## src/rtl/asteroids_adc_pkg.sv

```systemverilog
// Shared types and constants for the steering-wheel ADC reader.
// WHEEL_SCALE is the downstream multiplier that bounds the wheel clamp.
package asteroids_adc_pkg;

   typedef enum logic [1:0] {
      IDLE     = 2'd0,
      CMD      = 2'd1,
      WAIT_RSP = 2'd2,
      FILTER   = 2'd3
   } state_t;

   localparam logic [4:0] WHEEL_CH    = 5'd1;
   localparam int         WHEEL_SCALE = 34;

   function automatic logic [12:0] abs_diff13(input logic [11:0] a, input logic [11:0] b);
      logic [12:0] wa;
      logic [12:0] wb;
      wa = {1'b0, a};
      wb = {1'b0, b};
      return (wa >= wb) ? (wa - wb) : (wb - wa);
   endfunction

endpackage

```

## src/rtl/wheel_avg_filter.sv

```systemverilog
// Box-car average of 2^AVG_LOG2 samples, clamp to WHEEL_MAX and deadband
// hysteresis; publishes wheel with a one-cycle update strobe.
module wheel_avg_filter
   import asteroids_adc_pkg::*;
#(
   parameter int          AVG_LOG2  = 2,
   parameter int          DEADBAND  = 2,
   parameter logic [11:0] WHEEL_MAX = 12'hF0F
) (
   input  logic        clk,
   input  logic        resetN,
   input  logic        sample_valid,
   input  logic [11:0] sample_data,
   input  logic        filter_en,
   output logic        last_sample,
   output logic [11:0] wheel,
   output logic        wheel_update
);

   localparam int ACC_W = 12 + AVG_LOG2;
   localparam int CNT_W = AVG_LOG2 + 1;
   localparam int N     = 1 << AVG_LOG2;

   logic [ACC_W-1:0] acc_q, acc_d;
   logic [CNT_W-1:0] cnt_q, cnt_d;
   logic             primed_q, primed_d;
   logic [11:0]      wheel_q, wheel_d;
   logic             upd_q, upd_d;
   logic [11:0]      avg;
   logic [11:0]      clamped;
   logic [12:0]      diff;

   assign last_sample  = (cnt_q == CNT_W'(N - 1));
   assign wheel        = wheel_q;
   assign wheel_update = upd_q;

   always_comb begin
      acc_d    = acc_q;
      cnt_d    = cnt_q;
      primed_d = primed_q;
      wheel_d  = wheel_q;
      upd_d    = 1'b0;
      avg      = 12'(acc_q >> AVG_LOG2);
      clamped  = (avg > WHEEL_MAX) ? WHEEL_MAX : avg;
      diff     = abs_diff13(clamped, wheel_q);
      if (filter_en) begin
         // The first average always loads; the strobe still only fires on a real change.
         if (!primed_q || diff > 13'(DEADBAND)) begin
            wheel_d  = clamped;
            upd_d    = (clamped != wheel_q);
            primed_d = 1'b1;
         end
         acc_d = '0;
         cnt_d = '0;
      end else if (sample_valid) begin
         acc_d = acc_q + ACC_W'(sample_data);
         cnt_d = cnt_q + CNT_W'(1);
      end
   end

   always_ff @(posedge clk or negedge resetN) begin
      if (!resetN) begin
         acc_q    <= '0;
         cnt_q    <= '0;
         primed_q <= 1'b0;
         wheel_q  <= '0;
         upd_q    <= 1'b0;
      end else begin
         acc_q    <= acc_d;
         cnt_q    <= cnt_d;
         primed_q <= primed_d;
         wheel_q  <= wheel_d;
         upd_q    <= upd_d;
      end
   end

endmodule

```

## src/rtl/wheel_adc_reader.sv

```systemverilog
// Periodically requests a conversion of the steering potentiometer from the
// MAX10 ADC sequencer (Avalon-ST) and feeds accepted results to the filter.
module wheel_adc_reader
   import asteroids_adc_pkg::*;
#(
   parameter logic [4:0]  CHANNEL    = WHEEL_CH,
   parameter int          SAMPLE_DIV = 50000,
   parameter int          AVG_LOG2   = 2,
   parameter int          DEADBAND   = 2,
   parameter logic [11:0] WHEEL_MAX  = 12'hF0F,
   parameter int          TIMEOUT    = 1023
) (
   input  logic        clk,
   input  logic        resetN,
   output logic        cmd_valid,
   output logic [4:0]  cmd_channel,
   output logic        cmd_startofpacket,
   output logic        cmd_endofpacket,
   input  logic        cmd_ready,
   input  logic        rsp_valid,
   input  logic [4:0]  rsp_channel,
   input  logic [11:0] rsp_data,
   output logic [11:0] wheel,
   output logic        wheel_update,
   output logic        adc_err,
   output state_t      dbg_state
);

   // Command side: cmd_valid holds until cmd_ready; the transfer happens on the
   // cycle both are high and cmd_valid drops the next cycle. Response side has
   // no backpressure: a response counts only in WAIT_RSP with our channel.

   localparam int DIV_W = $clog2(SAMPLE_DIV);
   localparam int TO_W  = $clog2(TIMEOUT + 1);

   state_t          state_q, state_d;
   logic [DIV_W-1:0] div_q, div_d;
   logic [TO_W-1:0]  to_q, to_d;
   logic             err_q, err_d;
   logic             tick;
   logic             accept;
   logic             sample_valid;
   logic             filter_en;
   logic             last_sample;

   assign tick              = (div_q == DIV_W'(SAMPLE_DIV - 1));
   assign div_d             = tick ? '0 : div_q + DIV_W'(1);
   assign accept            = rsp_valid && (rsp_channel == CHANNEL);
   assign cmd_channel       = CHANNEL;
   assign cmd_startofpacket = cmd_valid;
   assign cmd_endofpacket   = cmd_valid;
   assign adc_err           = err_q;
   assign dbg_state         = state_q;

   always_comb begin
      state_d      = state_q;
      to_d         = to_q;
      err_d        = err_q;
      sample_valid = 1'b0;
      filter_en    = 1'b0;
      cmd_valid    = 1'b0;
      case (state_q)
         IDLE: begin
            if (tick) state_d = CMD;
         end
         CMD: begin
            cmd_valid = 1'b1;
            if (cmd_ready) begin
               state_d = WAIT_RSP;
               to_d    = '0;
            end
         end
         WAIT_RSP: begin
            if (accept) begin
               sample_valid = 1'b1;
               err_d        = 1'b0;
               state_d      = last_sample ? FILTER : IDLE;
            end else if (to_q == TO_W'(TIMEOUT)) begin
               // Partial sums stay in the filter and resume with later samples.
               err_d   = 1'b1;
               state_d = IDLE;
            end else begin
               to_d = to_q + TO_W'(1);
            end
         end
         FILTER: begin
            filter_en = 1'b1;
            err_d     = 1'b0;
            state_d   = IDLE;
         end
         default: state_d = IDLE;
      endcase
   end

   always_ff @(posedge clk or negedge resetN) begin
      if (!resetN) begin
         state_q <= IDLE;
         div_q   <= '0;
         to_q    <= '0;
         err_q   <= 1'b0;
      end else begin
         state_q <= state_d;
         div_q   <= div_d;
         to_q    <= to_d;
         err_q   <= err_d;
      end
   end

   wheel_avg_filter #(
      .AVG_LOG2 (AVG_LOG2),
      .DEADBAND (DEADBAND),
      .WHEEL_MAX(WHEEL_MAX)
   ) u_filter (
      .clk         (clk),
      .resetN      (resetN),
      .sample_valid(sample_valid),
      .sample_data (rsp_data),
      .filter_en   (filter_en),
      .last_sample (last_sample),
      .wheel       (wheel),
      .wheel_update(wheel_update)
   );

endmodule

```

## config.mk

```make
export PLATFORM = asap7
export DESIGN_NAME = wheel_adc_reader
export DESIGN_NICKNAME = d
export VERILOG_FILES = /design/src/rtl/asteroids_adc_pkg.sv /design/src/rtl/wheel_avg_filter.sv /design/src/rtl/wheel_adc_reader.sv
export SDC_FILE = /design/constraint.sdc
export NUM_CORES = 1
export LEC_CHECK = 0
export BUFFER_PORTS_ARGS = -buffer_cell BUFx3_ASAP7_75t_R
export CAP_MARGIN = 20
export CELL_PAD_IN_SITES_DETAIL_PLACEMENT = 1
export CELL_PAD_IN_SITES_GLOBAL_PLACEMENT = 2
export CORE_ASPECT_RATIO = 0.6
export CORE_MARGIN = 1.2
export CORE_UTILIZATION = 41
export CORNER = TC
export CTS_CLUSTER_DIAMETER = 15
export CTS_CLUSTER_SIZE = 10
export DETAILED_ROUTE_END_ITERATION = 16
export PLACE_DENSITY = 0.84
export SYNTH_ARGS = -nofsm -noshare
export SYNTH_HDL_FRONTEND = slang
export SYNTH_SLANG_ARGS = --single-unit
```

## constraint.sdc

```tcl
# times in ps, capacitances in fF
create_clock -name clk -period 680 [get_ports clk]
set_clock_uncertainty 5 [all_clocks]
set_input_delay 68 -clock clk [delete_from_list [all_inputs] [get_ports clk]]
set_output_delay 68 -clock clk [all_outputs]
set_load 2 [all_outputs]
```

==> results of run 1 <==
[synthesized netlist by cell type, types with 2 or more instances]
cell type,n,area [µm²]
AND2x2_ASAP7_75t_R,25,2.19
AOI21x1_ASAP7_75t_R,10,1.17
OR2x2_ASAP7_75t_R,19,1.66
BUFx3_ASAP7_75t_R,2,0.175
OR4x1_ASAP7_75t_R,7,0.714
AO21x1_ASAP7_75t_R,50,4.37
OA31x2_ASAP7_75t_R,2,0.437
AOI221x1_ASAP7_75t_R,4,0.816
DFFASRHQNx1_ASAP7_75t_R,60,22.7
AND3x1_ASAP7_75t_R,23,2.01
OAI21x1_ASAP7_75t_R,34,3.97
OR3x1_ASAP7_75t_R,20,1.75
MAJx2_ASAP7_75t_R,18,2.36
OR5x1_ASAP7_75t_R,2,0.233
AND5x2_ASAP7_75t_R,2,0.583
XNOR2x2_ASAP7_75t_R,16,2.57
OA211x2_ASAP7_75t_R,9,1.05
NOR2x1_ASAP7_75t_R,19,1.66
AND5x1_ASAP7_75t_R,2,0.233
AO221x1_ASAP7_75t_R,5,0.729
OA21x2_ASAP7_75t_R,29,2.96
XOR2x2_ASAP7_75t_R,9,1.44
AOI211x1_ASAP7_75t_R,5,0.875
BUFx2_ASAP7_75t_R,18,1.31
AO32x1_ASAP7_75t_R,3,0.350
OAI22x1_ASAP7_75t_R,2,0.292
NAND3x1_ASAP7_75t_R,3,0.481
AO211x2_ASAP7_75t_R,7,1.63
BUFx6f_ASAP7_75t_R,4,0.583
NAND2x1_ASAP7_75t_R,22,1.92
AND4x1_ASAP7_75t_R,8,0.816
INVx1_ASAP7_75t_R,55,2.41
FAx1_ASAP7_75t_R,5,1.02
NOR3x1_ASAP7_75t_R,2,0.321
[worst paths after layout]
kind                                           startpoint                       endpoint  depth (start not counted)
min reg2reg                           adc_err$_DFFE_PN0P_            adc_err$_DFFE_PN0P_                          1
max reg2reg                u_filter.acc_q[11]$_DFFE_PN0P_  u_filter.wheel[0]$_DFFE_PN0P_                         11
min                                                resetN            to_q[0]$_DFFE_PN0P_                          1
max                        u_filter.acc_q[11]$_DFFE_PN0P_  u_filter.wheel[0]$_DFFE_PN0P_                         11
min in group clk                              rsp_data[0]  u_filter.acc_q[0]$_DFFE_PN0P_                          3
max in group asynchronous                          resetN             div_q[4]$_DFF_PN0_                          1
[per-layer routing]
| metal | vias to the layer above | global-route usage, % |
|---|---|---|
| M1 | 1899 | - |
| M2 | 2935 | 22.0 |
| M3 | 285 | 14.6 |
| M4 | 36 | 2.35 |
| M5 | 0 | 1.41 |
| M6 | 0 | 0 |
| M7 | - | 0 |
[per-stage QoR]
step / instance area, µm² / setup slack (ps) / utilization [%]
2_1_floorplan: 72.0 / 132 / -
3_3_place_gp: 75.6 / 27.0 / 46.6
3_5_place_dp: 75.6 / 10.0 / 46.6
4_1_cts: 77.5 / 5.71 / 47.8
5_1_grt: 77.8 / 10.9 / 48.0
6_report: 77.8 / 29.3 / 48.0
[worst max-delay path: stages, from the launching register on]
cell and delay (ps):
DFFASRHQNx1_ASAP7_75t_R 78, OR4x2_ASAP7_75t_R 77, AND2x2_ASAP7_75t_R 39, XNOR2x1_ASAP7_75t_R 43, AO32x1_ASAP7_75t_R 52, AO221x2_ASAP7_75t_R 65, OA211x2_ASAP7_75t_R 51, OR4x1_ASAP7_75t_R 38
AND4x1_ASAP7_75t_R 20, AND5x2_ASAP7_75t_R 52, AOI21x1_ASAP7_75t_R 58, OA21x2_ASAP7_75t_R 38
[power groups by stage]
stage	clock [W]	sequential [W]	combinational [W]
finish	0.0000855	0.000132	0.000332
global route	0.0000898	0.000134	0.000348
CTS	0.0000863	0.000131	0.000332
detailed placement	0	0.000134	0.000331
global placement	0	0.000133	0.000327
floorplan	0	0.000127	0.000281
[timing repair]
item	in CTS	in global routing
setup endpoints to repair	0	12
gates resized for setup	0	1
setup buffers	0	3
[cells by family (layout without fill, tap and decap cells)]
group	Yosys count	in the layout
AO/OA/AOI/OAI	164	164
XOR/XNOR	26	26
adder cells (fa/ha/maj)	23	23
buffers and inverters	80	117
flip-flops	60	60
other	2	65
AND/OR/NAND/NOR	156	156
[flip-flops by register name (all words and copies together), names as in the netlist]
name / flops
adc_err: 1
dbg_state: 2
div_q: 16
to_q: 10
u_filter.acc_q: 14
u_filter.cnt_q: 3
u_filter.primed_q: 1
u_filter.wheel: 12
u_filter.wheel_update: 1
[layout make-up]
cell class	instances	area, µm²
inverter	55	2.41
timing repair buffer	46	4.08
tap	72	2.10
clock inverter	4	0.350
clock buffer	12	1.50
fill	1073	84.4
tie	65	2.84
multi-input combinational	369	41.8
sequential	60	22.7
==> run_results.csv, run 1 <==
group,metric,value,unit
run_status,outcome,"complete, no violations",
timing,whs,17.2,ps
placement,place_inst,664,
clock_tree,cts_inserted_buffers,9,
finish,areaGrowthSynthToFinish,12.5,%
clock_tree,clkLatencyLatePin,62,ps
grt,global_route.usage.total,8.26,%
timing,timing.fmax,1540,MHz
logic_synthesis,synth_simple_gate_area_share,21.5,%
worst_setup_path,worst_setup_path_start_kind,"flip-flop",
finish,final_layout_size_suffix_gt1_share,33.4,%
logic_synthesis,synthXorXnorAreaFrac,6.05,%
detailed_routing,dr.pass1.iters,4,
timing,layout_min_cycle_time,651,ps
clock_tree,clock_path_buffers,2,
min_path,hold_path.class,"in2async",
grt,vias_in_the_first_global_route,4779,
power,swShare,45.4,%
worst_setup_path,data_required_critical_path,719,ps
finish,most-common-layout-cells,"61 x TIEHIx1_ASAP7_75t_R, 60 x DFFASRHQNx1_ASAP7_75t_R, 55 x INVx1_ASAP7_75t_R",
floorplan,fp.coreArea,162,µm²
timing,rsz0062_at_grt,"no",
logic_synthesis,ys_types,44,
detailed_routing,num_vias,5155,
grt,grt_remaining_overflow,0,
detailed_routing,wl_per_cell,2.34,µm
power,vdd.ir_drop.worst,0.00245,V
detailed_routing,routed-wl-m4,156,µm
clock_tree,cts_tree,"built",
logic_synthesis,synthAdderAreaFrac,4.89,%
logic_synthesis,synth-seq-cells,60,
power,total_power_consumption,0.000549,W
power,power_report.internal_total,0.000300,W
logic_synthesis,yosys_warnings,1,
flow_run,drv_cap,0,
logic_synthesis,dominantRegCellSynth,"DFFASRHQNx1_ASAP7_75t_R",
logic_synthesis,synth-compound-area-share,27.9,%
worst_setup_path,critical_path_class,"reg2reg",
logic_synthesis,seq_area_frac_synth,32.9,%
timing,max_slew_margin,32.2,%
worst_setup_path,arrival,690,ps
detailed_routing,detail_route.drc_violations,0,
detailed_routing,wl_m3,699,µm
floorplan,die-width,19.2,µm
logic_synthesis,post_synth_inst_count,511,
detailed_routing,wl_m2,711,µm
grt,grt_pass1_wl,2510,µm
timing,setup-violations-final,0,
timing,hold_viol_final,0,
clock_tree,h_tree_lvls,3,
detailed_routing,ant_nets,0,
finish,final_common_cell,"TIEHIx1_ASAP7_75t_R",
timing,timing.final.max_slew_violations,0,
worst_setup_path,worst-path-max-fanout,18,
placement,place_congestion,0.562,
clock_tree,clock-sinks,60,
floorplan,ios,45,
worst_setup_path,timing.critical_path.to_type,"flip-flop",
finish,antenna_cells_inserted,0,
timing,final_period_util,95.7,%
placement,io_buffer_count,39,
floorplan,core.rowCount,36,
power,switching_power,0.000249,W
floorplan,initial_utilization,42.7,%
grt,grt_start_max_net_pins,61,
power,power_frac_comb,60.5,%
worst_setup_path,regToRegSetupSlack,29,ps
power,clockPowerShare,15.6,%
timing,final.setup.tns,0,ps
floorplan,die_area,239,µm²
detailed_routing,drtIter0Drc,107,
power,power_frac_seq,23.9,%
clock_tree,count_of_hold_fix_buffers_inserted_at_cts,0,
detailed_routing,drt-total-wl,1600,µm
logic_synthesis,synthesis.area,69.2,µm²
detailed_routing,average_via_count_per_standard_cell,7.55,
logic_synthesis,average_footprint_of_a_synthesized_cell,0.135,µm²
logic_synthesis,async_flop_share,100,%
clock_tree,cts.clk_slew.worst_paths,23,ps
finish,layoutNonFillerInstCount,683,
finish,design.final.nets,632,
logic_synthesis,synth_comb_area_leader,"compound AO/OA/AOI/OAI gates",
timing,worstMarginPinSlew,217,ps
detailed_routing,highest_layer,"M5",
power,power_density,7060,mW/mm²
clock_tree,ctsRootBufferMaster,"BUFx4_ASAP7_75t_R",
placement,post-dp-hpwl,1260,µm
floorplan,die_h,12.5,µm
power,leak_pwr,61.0,nW
(Power assumes the default switching activity.)
==> run 2: changes to the inputs <==
--- a/config.mk
+++ b/config.mk
@@ -10,9 +10,10 @@
 export CELL_PAD_IN_SITES_DETAIL_PLACEMENT = 1
 export CELL_PAD_IN_SITES_GLOBAL_PLACEMENT = 2
 export CORE_ASPECT_RATIO = 0.6
-export CORE_MARGIN = 1.2
+export CORE_MARGIN = 1
 export CORE_UTILIZATION = 41
 export CORNER = TC
+export CTS_BUF_LIST = BUFx4_ASAP7_75t_R BUFx8_ASAP7_75t_R BUFx16f_ASAP7_75t_R
 export CTS_CLUSTER_DIAMETER = 15
 export CTS_CLUSTER_SIZE = 10
 export DETAILED_ROUTE_END_ITERATION = 16
==> run 2 against run 1 <==
Compared with the run above: final area is 0.79% lower; count of clock-buffer cells in the layout is 2 lower; worst setup slack worse by 1.6 ps; power is 2.1% lower; final cell count fell by 0.44%; register-to-register slack got worse by 2 ps; critical path type unchanged; critical endpoint is now u_filter.wheel[6]$_DFFE_PN0P_; largest power group unchanged.
==> run_results.csv, run 2 (synthesis gave the netlist of run 1 again) <==
group,metric,value,unit
run_status,outcome,"complete, no violations",
floorplan,die_h,12.1,µm
worst_setup_path,timing.critical_path.to_type,"flip-flop",
detailed_routing,wl_m2,720,µm
detailed_routing,drtIter0Drc,149,
timing,timing.fmax,1530,MHz
timing,setup_slack,27.7,ps
finish,antenna_cells_inserted,0,
flow_run,drv_cap,0,
worst_setup_path,data_required_critical_path,719,ps
worst_setup_path,critical_path_class,"reg2reg",
detailed_routing,dr.pass1.iters,4,
detailed_routing,num_vias,5166,
worst_setup_path,worst_setup_path_start_kind,"flip-flop",
detailed_routing,detail_route.drc_violations,0,
clock_tree,clock_path_buffers,2,
grt,grt_pass1_wl,2510,µm
clock_tree,count_of_hold_fix_buffers_inserted_at_cts,0,
finish,area_of_all_placed_cells_without_fillers,77.2,µm²
min_path,hold_path.class,"in2async",
timing,worstMarginPinSlew,202,ps
placement,placement.cell_area,75.6,µm²
clock_tree,cts.clk_slew.worst_paths,22,ps
finish,final_common_cell,"TIEHIx1_ASAP7_75t_R",
detailed_routing,average_via_count_per_standard_cell,7.60,
detailed_routing,wl_per_cell,2.35,µm
floorplan,core.rowCount,36,
floorplan,die_area,226,µm²
clock_tree,cts_setup_buffers,0,
clock_tree,ctsRootBufferMaster,"BUFx4_ASAP7_75t_R",
placement,place_congestion,0.579,
power,leak_pwr,59.6,nW
placement,post-dp-hpwl,1250,µm
clock_tree,cts_tree,"built",
clock_tree,clock-sinks,60,
floorplan,initial_utilization,42.5,%
timing,whs,23.9,ps
detailed_routing,routed-wl-m4,146,µm
finish,final_layout_size_suffix_gt1_share,33.1,%
timing,layout_min_cycle_time,652,ps
power,power_density,6960,mW/mm²
clock_tree,cts_inserted_buffers,9,
timing,max_slew_margin,36.8,%
grt,vias_in_the_first_global_route,4854,
timing,final_period_util,95.9,%
clock_tree,clkLatencyLatePin,62,ps
detailed_routing,ant_nets,0,
grt,grt_remaining_overflow,0,
worst_setup_path,arrival,692,ps
clock_tree,h_tree_lvls,3,
placement,placement.setup.worst_slack,26.7,ps
power,vdd.ir_drop.worst,0.00176,V
floorplan,fp.coreArea,163,µm²
timing,hold_viol_final,0,
timing,setup-violations-final,0,
finish,most-common-layout-cells,"61 x TIEHIx1_ASAP7_75t_R, 60 x DFFASRHQNx1_ASAP7_75t_R, 55 x INVx1_ASAP7_75t_R",
finish,largest_register_ff_count,16,
detailed_routing,drt-total-wl,1600,µm
grt,global_route.usage.total,8.70,%
clock_tree,postCtsResizedCells,0,
finish,n_fill_cell,1093,
finish,design.final.nets,629,
timing,timing.final.max_slew_violations,0,
worst_setup_path,worst-path-max-fanout,15,
finish,largest-register,"div_q",
timing,rsz0062_at_grt,"no",
floorplan,die-width,18.8,µm
grt,grt_start_max_net_pins,61,
placement,io_buffer_count,39,
detailed_routing,wl_m3,701,µm
finish,areaGrowthSynthToFinish,11.6,%
power,total_power_consumption,0.000538,W
timing,final.setup.tns,0,ps
floorplan,ios,45,
run 2: cell count changes in the layout (fill, tap and decap cells not counted), sizes merged:
| cell | delta |
|---|---|
| BUF | -5 |
| INV | +2 |
run 2: worst paths after layout:
check / start / end / slack [ps] / depth (start not counted)
setup / recovery: u_filter.acc_q[11]$_DFFE_PN0P_ / u_filter.wheel[6]$_DFFE_PN0P_ / 28 / 12
hold / removal: resetN / to_q[0]$_DFFE_PN0P_ / 24 / 1
setup reg to reg: u_filter.acc_q[11]$_DFFE_PN0P_ / u_filter.wheel[6]$_DFFE_PN0P_ / 28 / 12
hold reg to reg: adc_err$_DFFE_PN0P_ / adc_err$_DFFE_PN0P_ / 53 / 1
max in group asynchronous: resetN / u_filter.primed_q$_DFFE_PN0P_ / 592 / 1
min in group clk: rsp_data[0] / u_filter.acc_q[0]$_DFFE_PN0P_ / 31 / 3
run 2: layout make-up:
class / count / area [µm²] / share of cell area, %
repair buffers: 43 / 3.76 / 4.87
well taps: 72 / 2.10 / 2.72
clock buffers: 10 / 1.09 / 1.42
multi-input cells: 369 / 41.8 / 54.1
clock inverters: 6 / 0.467 / 0.604
tie cells: 65 / 2.84 / 3.68
inverters: 55 / 2.41 / 3.12
flip-flops and latches: 60 / 22.7 / 29.5
run 2: power by group:
part / internal [W] / switching, W
Clock: 0.0000322 / 0.0000422
Sequential: 0.000103 / 0.0000289
Combinational: 0.000152 / 0.000179
run 2: worst max-delay path, cell delays in order, from the launching register on:
cell and delay (ps):
DFFASRHQNx1_ASAP7_75t_R 77, OR4x2_ASAP7_75t_R 76, AND2x2_ASAP7_75t_R 38, XNOR2x1_ASAP7_75t_R 44
AO32x1_ASAP7_75t_R 49, AOI221x1_ASAP7_75t_R 52, BUFx3_ASAP7_75t_R 42, OA211x2_ASAP7_75t_R 37
OR4x1_ASAP7_75t_R 34, AND4x1_ASAP7_75t_R 20, AND5x2_ASAP7_75t_R 51, AOI21x1_ASAP7_75t_R 58
OA21x2_ASAP7_75t_R 37
run 2: through the flow:
stage               util (%)  cells
floorplan                  -    574
global placement        46.5    664
detailed placement      46.5    664
CTS                     47.4    680
global route            47.5    680
finish                  47.5    680
run 2: per-layer routing:
metal	vias up	global-route usage, %	share of wire (%)
M1	1894	-	-
M2	2974	23.3	45
M3	264	15.3	44
M4	34	2.88	9.1
M5	0	1.40	1.8
M6	0	0	0
M7	-	0	0
==> run 3: changes to the inputs <==
--- a/config.mk
+++ b/config.mk
@@ -11,13 +11,13 @@
 export CELL_PAD_IN_SITES_GLOBAL_PLACEMENT = 2
 export CORE_ASPECT_RATIO = 0.6
 export CORE_MARGIN = 1
-export CORE_UTILIZATION = 41
+export CORE_UTILIZATION = 42
 export CORNER = TC
-export CTS_BUF_LIST = BUFx4_ASAP7_75t_R BUFx8_ASAP7_75t_R BUFx16f_ASAP7_75t_R
+export CTS_BUF_LIST = BUFx4_ASAP7_75t_R
 export CTS_CLUSTER_DIAMETER = 15
 export CTS_CLUSTER_SIZE = 10
 export DETAILED_ROUTE_END_ITERATION = 16
-export PLACE_DENSITY = 0.84
+export PLACE_DENSITY = 0.85
 export SYNTH_ARGS = -nofsm -noshare
 export SYNTH_HDL_FRONTEND = slang
 export SYNTH_SLANG_ARGS = --single-unit
==> run 3 against run 2 <==
Compared with the run above: via count rose by 0.25%; critical path depth did not move; first-iteration DRC count fell by 32%; core utilization rose by 0.72 points; sequential power barely moved; clock power fell by 4.4%; routed wire length rose by 1.4%; global-route usage rose by 0.35 points; register-to-register slack improved by 7 ps; final cell count rose by 0.44%; non-clock buffer count rose by 3; flip-flop and latch count did not move; critical endpoint is now u_filter.wheel[2]$_DFFE_PN0P_; largest cell class unchanged; largest power group unchanged.
==> run_results.csv, run 3 (synthesis gave the netlist of run 1 again) <==
group,metric,value,unit
clock_tree,ctsRootBufferMaster,"BUFx4_ASAP7_75t_R",
detailed_routing,num_vias,5179,
timing,final_period_util,94.9,%
placement,place_congestion,0.576,
placement,post-dp-hpwl,1260,µm
clock_tree,cts_tree,"built",
grt,global_route.usage.total,9.06,%
detailed_routing,drt-total-wl,1620,µm
grt,use_m3,16.7,%
placement,io_buffer_count,39,
finish,largest-register,"div_q",
clock_tree,h_tree_lvls,3,
finish,antenna_cells_inserted,0,
detailed_routing,detail_route.drc_violations,0,
power,vdd.ir_drop.worst,0.00200,V
clock_tree,count_of_hold_fix_buffers_inserted_at_cts,0,
grt,grt_pass1_wl,2530,µm
timing,final.setup.tns,0,ps
power,leak_pwr,59.9,nW
detailed_routing,drtIter0Drc,102,
grt,grt.busiest_layer,"M2",
flow_run,drv_cap,0,
worst_setup_path,worst-path-max-fanout,15,
finish,core_util_final,48.2,%
timing,layout_min_cycle_time,645,ps
floorplan,ios,45,
finish,areaGrowthSynthToFinish,11.8,%
timing,worstMarginPinSlew,218,ps
grt,vias_in_the_first_global_route,4901,
placement,placement.setup.worst_slack,45.0,ps
clock_tree,cts.clk_slew.worst_paths,22,ps
floorplan,die-width,18.6,µm
finish,largest_register_ff_count,16,
floorplan,die_h,11.9,µm
placement,placement.cell_area,75.9,µm²
floorplan,initial_utilization,43.1,%
grt,grt_remaining_overflow,0,
clock_tree,cts_setup_buffers,0,
timing,hold_viol_final,0,
clock_tree,clock_path_buffers,2,
worst_setup_path,arrival,683,ps
floorplan,fp.coreArea,161,µm²
min_path,hold_path.class,"in2async",
worst_setup_path,worst_setup_path_start_kind,"flip-flop",
timing,max_slew_margin,31.8,%
worst_setup_path,data_required_critical_path,718,ps
grt,grt_start_max_net_pins,61,
detailed_routing,wl_per_cell,2.37,µm
finish,area_of_all_placed_cells_without_fillers,77.4,µm²
power,power_density,6930,mW/mm²
grt,grt.m4_usage,2.38,%
finish,final_layout_size_suffix_gt1_share,33.2,%
floorplan,core.rowCount,36,
timing,timing.fmax,1550,MHz
detailed_routing,dr.pass1.iters,4,
run_status,outcome,"complete, no violations",
worst_setup_path,critical_path_class,"reg2reg",
timing,setup-violations-final,0,
timing,rsz0062_at_grt,"no",
finish,final_common_cell,"TIEHIx1_ASAP7_75t_R",
clock_tree,clkLatencyLatePin,62,ps
timing,timing.final.max_slew_violations,0,
clock_tree,cts_inserted_buffers,9,
worst_setup_path,timing.critical_path.to_type,"flip-flop",
finish,design.final.nets,632,
detailed_routing,ant_nets,0,
detailed_routing,average_via_count_per_standard_cell,7.58,
finish,most-common-layout-cells,"61 x TIEHIx1_ASAP7_75t_R, 60 x DFFASRHQNx1_ASAP7_75t_R, 55 x INVx1_ASAP7_75t_R",
grt,m2_global_route_usage,23.7,%
clock_tree,postCtsResizedCells,0,
floorplan,die_area,222,µm²
clock_tree,clock-sinks,60,
timing,setup_slack,34.8,ps
==> run 3: area by class of cell <==
type                    instances  area, µm²
multi-input cells             369       41.8
tie cells                      65       2.84
clock inverters                 5      0.350
well taps                      72       2.10
repair buffers                 46       4.02
clock buffers                  11       1.12
flip-flops and latches         60       22.7
fillers                      1093       83.2
inverters                      55       2.41
==> run 3: report_power, final <==
part | switching [W] | internal [W] | total [W]
logic | 0.000179 | 0.000154 | 0.000333
registers | 0.0000285 | 0.000103 | 0.000132
clock network | 0.0000397 | 0.0000314 | 0.0000711
total | 0.000248 | 0.000288 | 0.000536
==> run 3: worst max-delay path, cell delays in order (launching register included) <==
cell	delay (ps)
DFFASRHQNx1_ASAP7_75t_R	76
OR4x1_ASAP7_75t_R	77
BUFx3_ASAP7_75t_R	41
AOI21x1_ASAP7_75t_R	17
OR2x6_ASAP7_75t_R	30
AND5x2_ASAP7_75t_R	45
AOI221x1_ASAP7_75t_R	52
OA211x2_ASAP7_75t_R	69
AO21x1_ASAP7_75t_R	28
OA211x2_ASAP7_75t_R	34
XOR2x2_ASAP7_75t_R	52
AOI21x1_ASAP7_75t_R	57
OA21x2_ASAP7_75t_R	37
==> run 3: path summary, 6_finish.rpt <==
kind / slack [ps] / from / end / cells after the start
max: 35 / u_filter.acc_q[11]$_DFFE_PN0P_ / u_filter.wheel[2]$_DFFE_PN0P_ / 12
min in group clk: 31 / rsp_data[0] / u_filter.acc_q[0]$_DFFE_PN0P_ / 3
max in group asynchronous: 587 / resetN / div_q[4]$_DFF_PN0_ / 1
min reg2reg: 51 / adc_err$_DFFE_PN0P_ / adc_err$_DFFE_PN0P_ / 1
min: 19 / resetN / to_q[0]$_DFFE_PN0P_ / 1
max reg2reg: 35 / u_filter.acc_q[11]$_DFFE_PN0P_ / u_filter.wheel[2]$_DFFE_PN0P_ / 12
==> run 3: per-stage QoR <==
stage	power, W	hold WS [ps]	cells
2_1_floorplan	0.000408	41.8	574
3_3_place_gp	0.000463	51.7	667
3_5_place_dp	0.000465	52.2	667
4_1_cts	0.000537	29.2	683
5_1_grt	0.000559	19.6	683
6_report	0.000536	19.5	683
==> run 3: metal layers <==
metal	up-vias	wire, µm
M7	-	0
M6	0	0
M5	0	32
M4	31	137
M3	264	727
M2	2985	722
M1	1899	-
